[src/rtl/qtestpd_onchip_mem_arbiter_pkg.sv]
// Shared types and sizes for the two-master on-chip RAM arbiter.
// Latency: n/a (types and constants only).
// Backpressure: n/a.
package qtestpd_mem_arb_pkg;

  localparam int MEM_ADDR_W = 7;
  localparam int MEM_DATA_W = 8;
  localparam int DEPTH      = 2**MEM_ADDR_W;

  typedef enum logic {
    INIT = 1'b0,
    RUN  = 1'b1
  } state_t;

  // Master index: 0 = m0, 1 = m1
  typedef logic mst_t;

  localparam mst_t MST0 = 1'b0;
  localparam mst_t MST1 = 1'b1;

endpackage

[src/rtl/qtestpd_onchip_mem_arbiter_rr.sv]
// Two-way round-robin picker: one-hot grant from two requests and the last winner.
// Latency: purely combinational.
// Backpressure: a losing requester simply sees no grant; nothing is queued here.
module qtestpd_rr_arb2
  import qtestpd_mem_arb_pkg::*;
(
  input  logic [1:0] req,
  input  mst_t       last_grant,
  output logic [1:0] grant
);

  // Lone requester wins; on a tie the master that did not win last time goes next
  always_comb begin
    grant = 2'b00;
    case (req)
      2'b01:   grant = 2'b01;
      2'b10:   grant = 2'b10;
      2'b11:   grant = (last_grant == MST1) ? 2'b01 : 2'b10;
      default: grant = 2'b00;
    endcase
  end

endmodule

[src/rtl/qtestpd_onchip_mem_arbiter.sv]
// Round-robin arbiter/sequencer for two Avalon-MM masters sharing a 1-cycle-latency single-port RAM.
// Latency: grant is combinational; read data returns with readdatavalid 1 cycle after acceptance.
// Backpressure: a non-granted requester sees waitrequest=1; optional power-up clear (QTESTPD_MEM_ARB_INIT_CLEAR_EN) stalls both masters while busy.
module qtestpd_onchip_mem_arbiter
  import qtestpd_mem_arb_pkg::*;
#(
  parameter int ADDR_W = MEM_ADDR_W,
  parameter int DATA_W = MEM_DATA_W
) (
  input  logic              clk,
  input  logic              reset_n,
  input  logic [ADDR_W-1:0] m0_address,
  input  logic              m0_read,
  input  logic              m0_write,
  input  logic [DATA_W-1:0] m0_writedata,
  output logic              m0_waitrequest,
  output logic [DATA_W-1:0] m0_readdata,
  output logic              m0_readdatavalid,
  input  logic [ADDR_W-1:0] m1_address,
  input  logic              m1_read,
  input  logic              m1_write,
  input  logic [DATA_W-1:0] m1_writedata,
  output logic              m1_waitrequest,
  output logic [DATA_W-1:0] m1_readdata,
  output logic              m1_readdatavalid,
  output logic [ADDR_W-1:0] mem_address,
  output logic              mem_chipselect,
  output logic              mem_write,
  output logic [DATA_W-1:0] mem_writedata,
  output logic              mem_clken,
  input  logic [DATA_W-1:0] mem_readdata,
  output logic              busy
);

  state_t            state;
  logic              run;
  logic [1:0]        req;
  logic [1:0]        arb_req;
  logic [1:0]        grant;
  mst_t              last_grant;
  mst_t              rd_owner;
  logic              rd_pend;
  logic              rd_acc;
  logic [ADDR_W-1:0] clr_addr;

`ifdef QTESTPD_MEM_ARB_INIT_CLEAR_EN
  state_t            state_nxt;
  logic [ADDR_W-1:0] clr_cnt;

  // State register: reset lands in INIT so the RAM gets wiped before use
  always_ff @(posedge clk or negedge reset_n) begin
    if (!reset_n) state <= INIT;
    else          state <= state_nxt;
  end

  // Leave INIT right after the write to the last address
  always_comb begin
    state_nxt = state;
    case (state)
      INIT:    if (&clr_cnt) state_nxt = RUN;
      default: state_nxt = RUN;
    endcase
  end

  // Clear address walks every RAM word once while in INIT
  always_ff @(posedge clk or negedge reset_n) begin
    if (!reset_n)            clr_cnt <= '0;
    else if (state == INIT)  clr_cnt <= clr_cnt + ADDR_W'(1);
  end

  assign clr_addr = clr_cnt;
  assign busy     = (state == INIT);
`else
  assign state    = RUN;
  assign clr_addr = '0;
  assign busy     = 1'b0;
`endif

  assign run     = (state == RUN);
  // A write takes priority when a master raises read and write together
  assign req     = {m1_read | m1_write, m0_read | m0_write};
  assign arb_req = req & {2{run}};

  qtestpd_rr_arb2 u_rr_arb2 (
    .req        (arb_req),
    .last_grant (last_grant),
    .grant      (grant)
  );

  assign m0_waitrequest = req[0] & ~grant[0];
  assign m1_waitrequest = req[1] & ~grant[1];

  assign rd_acc = (grant[0] & m0_read & ~m0_write) |
                  (grant[1] & m1_read & ~m1_write);

  // RAM port mux: clear engine in INIT, otherwise the granted master
  always_comb begin
    mem_address    = '0;
    mem_chipselect = 1'b0;
    mem_write      = 1'b0;
    mem_writedata  = '0;
    if (!run) begin
      mem_address    = clr_addr;
      mem_chipselect = 1'b1;
      mem_write      = 1'b1;
    end else if (grant[0]) begin
      mem_address    = m0_address;
      mem_chipselect = 1'b1;
      mem_write      = m0_write;
      mem_writedata  = m0_writedata;
    end else if (grant[1]) begin
      mem_address    = m1_address;
      mem_chipselect = 1'b1;
      mem_write      = m1_write;
      mem_writedata  = m1_writedata;
    end
  end

  // Track the read in flight and the round-robin history; m0 wins the first tie
  always_ff @(posedge clk or negedge reset_n) begin
    if (!reset_n) begin
      rd_pend    <= 1'b0;
      rd_owner   <= MST0;
      last_grant <= MST1;
    end else begin
      rd_pend <= rd_acc;
      if (rd_acc)  rd_owner   <= grant[1];
      if (|grant)  last_grant <= grant[1];
    end
  end

  assign m0_readdatavalid = rd_pend & (rd_owner == MST0);
  assign m1_readdatavalid = rd_pend & (rd_owner == MST1);
  assign m0_readdata      = mem_readdata;
  assign m1_readdata      = mem_readdata;
  assign mem_clken        = 1'b1;

endmodule

[config.mk]
export PLATFORM = asap7
export DESIGN_NAME = qtestpd_onchip_mem_arbiter
export DESIGN_NICKNAME = d
export VERILOG_FILES = /design/src/rtl/qtestpd_onchip_mem_arbiter_pkg.sv /design/src/rtl/qtestpd_onchip_mem_arbiter_rr.sv /design/src/rtl/qtestpd_onchip_mem_arbiter.sv
export SDC_FILE = /design/constraint.sdc
export NUM_CORES = 1
export LEC_CHECK = 0
export BUFFER_PORTS_ARGS = -buffer_cell BUFx3_ASAP7_75t_R
export CAP_MARGIN = 5
export CORE_MARGIN = 1.5
export CORE_UTILIZATION = 25
export CORNER = WC
export CTS_CLUSTER_DIAMETER = 10
export DETAILED_ROUTE_END_ITERATION = 8
export GPL_ROUTABILITY_DRIVEN = 0
export GPL_TIMING_DRIVEN = 0
export SYNTH_ARGS = -nofsm -noshare
export SYNTH_HDL_FRONTEND = slang
export SYNTH_SLANG_ARGS = --single-unit
[constraint.sdc]
# times in ps, capacitances in fF
create_clock -name clk -period 445 [get_ports clk]
set_input_delay 89 -clock clk [delete_from_list [all_inputs] [get_ports clk]]
set_output_delay 89 -clock clk [all_outputs]
set_load 3 [all_outputs]
==> results of run 1 <==
## flip-flops by register name (all words and copies together) (netlist names)
| signal | cells |
|---|---|
| rd_owner | 1 |
| last_grant | 1 |
| rd_pend | 1 |
## metal layers
layer  share of wire  GRT usage  vias to the layer above
M4              0.17     0.0422                       47
M2              0.30     0.0853                      506
M5              0.14     0.0456                        0
M1                 -          -                      427
M6                 0          0                        0
M7                 0          0                        -
M3              0.39     0.0872                      100
## final timing paths
check                            from         end  depth (start not counted)
max                        last_grant   mem_write                          6
min in group clk              m0_read     rd_pend                          3
max reg2reg                last_grant     rd_pend                          5
min reg2reg                last_grant  last_grant                          3
max in group asynchronous     reset_n  last_grant                          1
min                           reset_n  last_grant                          1
## metrics by stage
| step | power, mW | instance area [um^2] |
|---|---|---|
| global placement | 0.0632 | 16.2 |
| finish | 0.0736 | 16.5 |
| CTS | 0.0734 | 16.4 |
| detailed placement | 0.0634 | 16.2 |
| floorplan | 0.0426 | 8.68 |
| global route | 0.0771 | 16.5 |
## where the power goes
group / internal, mW / switching (mW)
Clock: 0.00697 / 0.00313
Sequential: 0.00699 / 0.00101
Combinational: 0.0315 / 0.0238
Total: 0.0454 / 0.0279
## layout make-up
class | count | area [um^2] | share of cell area
flip-flops and latches | 3 | 1.14 | 0.0687
inverters | 5 | 0.219 | 0.0132
plain buffers | 37 | 2.99 | 0.181
well taps | 42 | 1.22 | 0.0740
multi-input cells | 38 | 4.10 | 0.248
tie cells | 5 | 0.219 | 0.0132
repair buffers | 73 | 6.37 | 0.385
clock buffers | 4 | 0.292 | 0.0176
## Yosys cell counts
cell         number  area [um^2]
AND3x1            4        0.350
AO21x1            2        0.175
AO32x1           15         1.75
AOI21x1           1        0.117
BUFx2            25         1.82
BUFx3            10        0.875
BUFx4f            1        0.117
BUFx6f            2        0.292
DFFASRHQNx1       3         1.14
INVx1             5        0.219
NAND2x1           1       0.0875
NAND2x2           1        0.146
NOR2x1            3        0.262
OA211x2           2        0.233
OA21x2            2        0.204
OAI21x1           1        0.117
OR2x2             1       0.0875
OR2x4             1        0.117
OR2x6             1        0.175
OR3x1             2        0.175
TIEHIx1           1       0.0437
TIELOx1           1       0.0437
## worst max-delay path: cells and delay by family, from the launching register on
kind | cells | cell delay [ps]
compound gates | 1 | 17
buf+inv | 4 | 135
flops | 1 | 89
simple gates | 1 | 47
## cell usage in the layout (no fill, tap or decap)
cell type	synthesis	layout
NAND2x1	1	1
OR2x4	1	1
OAI21x1	1	1
OR2x2	1	1
AND3x1	4	4
NOR2x1	3	3
OA211x2	2	2
OR3x1	2	2
BUFx6f	2	2
AO21x1	2	2
TIEHIx1	1	4
INVx1	5	5
OR2x6	1	1
NAND2x2	1	1
DFFASRHQNx1	3	3
BUFx3	10	82
TIELOx1	1	1
AO32x1	15	15
OA21x2	2	3
AOI21x1	1	1
BUFx2	25	30
## repair_timing
item,in CTS,in global routing
setup buffers,1,0
cloned,0,1
pin swaps,0,1
setup endpoints to repair,10,15
resized for setup,0,1
## kinds of logic (layout without fill, tap and decap cells)
family	after synthesis	after routing	synth area share
compound gates	23	24	0.304
simple gates	14	14	0.164
other cells	2	5	0.0102
buf+inv	43	119	0.389
flops	3	3	0.133
==> results_dict.tcl, run 1 <==
set metrics [dict create \
    criticalPathCategory "register to primary output" \
    setup_violations 0 \
    htree_levels 1 \
    die_x_um 8.85 \
    clock.fmax_ghz 2.34 \
    area_growth_pct 93.7 \
    place_inst 202 \
    dp_hpwl_um 298 \
    via_per_inst 5.22 \
    nFillCells 205 \
    yosysWarnings 1 \
    required_ps 356 \
    place_ws_ps 16.0 \
    diodes 0 \
    slew_headroom 0.813 \
    hold_viol_final 0 \
    grt_use_total 0.0518 \
    avgSynthCellArea_um2 0.101 \
    synth-seq-cells 3 \
    portBuffers 72 \
    syn_inst 85 \
    wl_m4_um 56 \
    remaining_drc_errors 0 \
    cts_buffer_depth 2 \
    grt_max_degree 16 \
    cts_hold_buf 0 \
    totalWireLength_um 339 \
    worstPathMaxFanout 6 \
    slew_viol_final 0 \
    final_antenna_net_count 0 \
    whs_ps 19.4 \
    post-route-period-util 0.962 \
    max_stage_delay_ps 89 \
    start_util 0.258 \
    tns_ps 0 \
    clk_pin_slew_worst_paths_ps 14 \
    cts_tree "built" \
    reg2reg_slack_ps 147 \
    yosysSeqAreaShare 0.133 \
    clockRootBuffer "BUFx2" \
    crit_slowest_cell "DFFASRHQNx1" \
    std_cell_rows 21 \
    dr.pass1.iters 2 \
    holdCritPathClass "input port to async pin" \
    fin_ws_ps 17.1 \
    synth_cell_types 22 \
    ir_drop_uv 1850 \
    clk_latency_ps 49 \
    cts.sink_count 3 \
    finalCriticalPeriod_ps 428 \
    cp_data_arrival_time_ps 339 \
    cp_cell_sequence "BUFx6f > BUFx2 > INVx1 > AND3x1 > AOI21x1 > BUFx3" \
    power_leakage_nw 208 \
    drive_gt1_frac 0.745 \
    pin_count 83 \
    tightest_slew_ps 59.9 \
    status "complete, no violations" \
    drv_cap 0 \
    routedWlPerCell_um 1.64 \
    endpoint_kind "primary output" \
    first_iter_violations 22 \
    critPathLaunchType "register" \
    post-route-util 0.500 \
    cts_made_buffers 3 \
    route.layer.m2.wl_um 103 \
    routed-wl-m3_um 132 \
    die_area_um2 78.2 \
    grt_pass1_wl_um 519 \
    overflow 0 \
    grt_pass1_vias 1114 \
    fin_skew_ps 1.60 \
    rsz0062_at_grt "false" \
    vias 1080 \
    power_density_nw_per_um2 4450 \
    synth_area_um2 8.54 \
    stdcell_count 207 \
    finalNetCount 210 \
    die_y_um 8.85 \
    coreArea_um2 33.1 \
]
Power figures use the tool's default switching activity.
==> run 2: changes to the inputs <==
SETUP_SLACK_MARGIN = 30.0   (was unset)
==> run 2 against run 1 <==
Effect of this change:
- the run now ends with setup timing unresolved
- cell count up 0.97%
- wire length up 4.7%
- non-clock buffer count up 3
- critical path depth unchanged
- hold slack worse by 0.61 ps
- global-route usage up 0.36 points
- setup slack worse by 17 ps
- die area unchanged
- critical path type unchanged
- largest cell class unchanged
==> results_dict.tcl, run 2 (synthesized netlist as in run 1, its figures left out) <==
set metrics [dict create \
    status "finished with violations" \
    violations "setup timing" \
    final_antenna_net_count 0 \
    cts.sink_count 3 \
    crit_slowest_cell "DFFASRHQNx1" \
    crit_family "buffers and inverters" \
    finalNetCount 212 \
    remaining_drc_errors 0 \
    cts_tree "built" \
    start_util 0.258 \
    max_stage_delay_ps 89 \
    cts_made_buffers 3 \
    via_per_inst 5.25 \
    totalWireLength_um 355 \
    die_area_um2 78.2 \
    place_inst 202 \
    htree_levels 1 \
    reg_top3 "last_grant x1, rd_owner x1, rd_pend x1" \
    cp_data_arrival_time_ps 356 \
    crit_top_cell "BUFx6f" \
    cp_cell_sequence "BUFx6f > OA21x2 > BUFx6f > AO32x1 > BUFx3 > BUFx6f" \
    fin_total_pwr_mw 0.0825 \
    drive_gt1_frac 0.760 \
    first_iter_violations 21 \
    wl_m4_um 69 \
    endpoint_kind "primary output" \
    setup_violations 5 \
    finalCriticalPeriod_ps 445 \
    tns_ps -1.49 \
    vias 1097 \
    clk_latency_ps 50 \
    post-route-util 0.539 \
    std_cell_rows 21 \
    clock.fmax_ghz 2.25 \
    critPathLaunchType "register" \
    clockRootBuffer "BUFx2" \
    die_y_um 8.85 \
    cts_hold_buf 0 \
    tightest_slew_ps 60.0 \
    fin_skew_ps 1.82 \
    grt_pass1_wl_um 546 \
    routed-wl-m3_um 139 \
    die_x_um 8.85 \
    ir_drop_uv 2030 \
    route.layer.m2.wl_um 92 \
    place_ws_ps 16.0 \
    cts_buffer_depth 2 \
    clk_pin_slew_worst_paths_ps 14 \
    slew_viol_final 0 \
    drv_cap 0 \
    holdCritPathClass "input port to async pin" \
    dp_hpwl_um 298 \
    rsz0062_at_grt "true" \
    overflow 0 \
    stdcell_count 209 \
    post-route-period-util 1.00 \
    power_density_nw_per_um2 4630 \
    criticalPathCategory "register to primary output" \
    reg2reg_slack_ps 156 \
    grt_pass1_vias 1145 \
    fin_ws_ps -0.425 \
    area_growth_pct 109 \
    coreArea_um2 33.1 \
    dr.pass1.iters 4 \
    power_leakage_nw 241 \
    routedWlPerCell_um 1.70 \
    slew_headroom 0.812 \
    worstPathMaxFanout 5 \
    path_buf_inv 4 \
    layout_common_cells "72 x BUFx3, 25 x BUFx2, 19 x BUFx6f" \
    portBuffers 72 \
    hold_viol_final 0 \
    grt_use_total 0.0553 \
    pin_count 83 \
    diodes 0 \
    mostFrequentLayoutCell "BUFx3" \
    grt_max_degree 11 \
    required_ps 356 \
]
-- run 2: cell types whose count changed in the layout (fill, tap and decap cells not counted), sizes merged --
cell  previous run  this run
BUF            114       117
OA21             3         2
-- run 2: through the flow --
stage	cell area [um^2]	hold slack, ps
final	17.8	18.8
after global routing	17.8	16.7
after CTS	17.8	18.6
after detailed placement	16.2	73.6
after global placement	16.2	74.0
after floorplan	8.68	46.2
-- run 2: timing repair --
item	CTS	global route
setup endpoints to repair	15	16
setup buffers	2	0
resized for setup	32	2
gates cloned	1	0
pin swaps	6	6
-- run 2: path summary, 6_finish.rpt --
kind                                  from               end  cells after the start
worst max register to register  last_grant           rd_pend                      5
worst max-delay path            last_grant  mem_writedata[4]                      6
max in group asynchronous          reset_n        last_grant                      1
worst min-delay path               reset_n        last_grant                      1
min in group clk                   m0_read           rd_pend                      3
worst min register to register  last_grant        last_grant                      3
-- run 2: power by group --
part           switching [mW]  internal (mW)  total, mW  leakage, nW
combinational          0.0255         0.0386     0.0644          230
clock                 0.00321        0.00697     0.0102         3.77
sequential            0.00101        0.00699    0.00801         7.17
-- run 2: cell type report --
type / count / area, um^2
multi-input cells: 37 / 4.01
repair buffers: 75 / 7.54
fillers: 212 / 15.2
plain buffers: 38 / 3.18
flip-flops and latches: 3 / 1.14
tie cells: 5 / 0.219
clock buffers: 4 / 0.292
well taps: 42 / 1.22
inverters: 5 / 0.233
-- run 2: layer usage --
metal,vias to the layer above,global-route usage
M7,-,0
M6,0,0
M5,2,0.0505
M4,48,0.0491
M3,108,0.0952
M2,510,0.0839
M1,429,-
-- run 2: worst register-to-register path, delay by kind of cell, from the launching register on --
kind / cells / stage delay, ps
buf+inv: 3 / 96
flops: 1 / 89
simple gates: 2 / 74
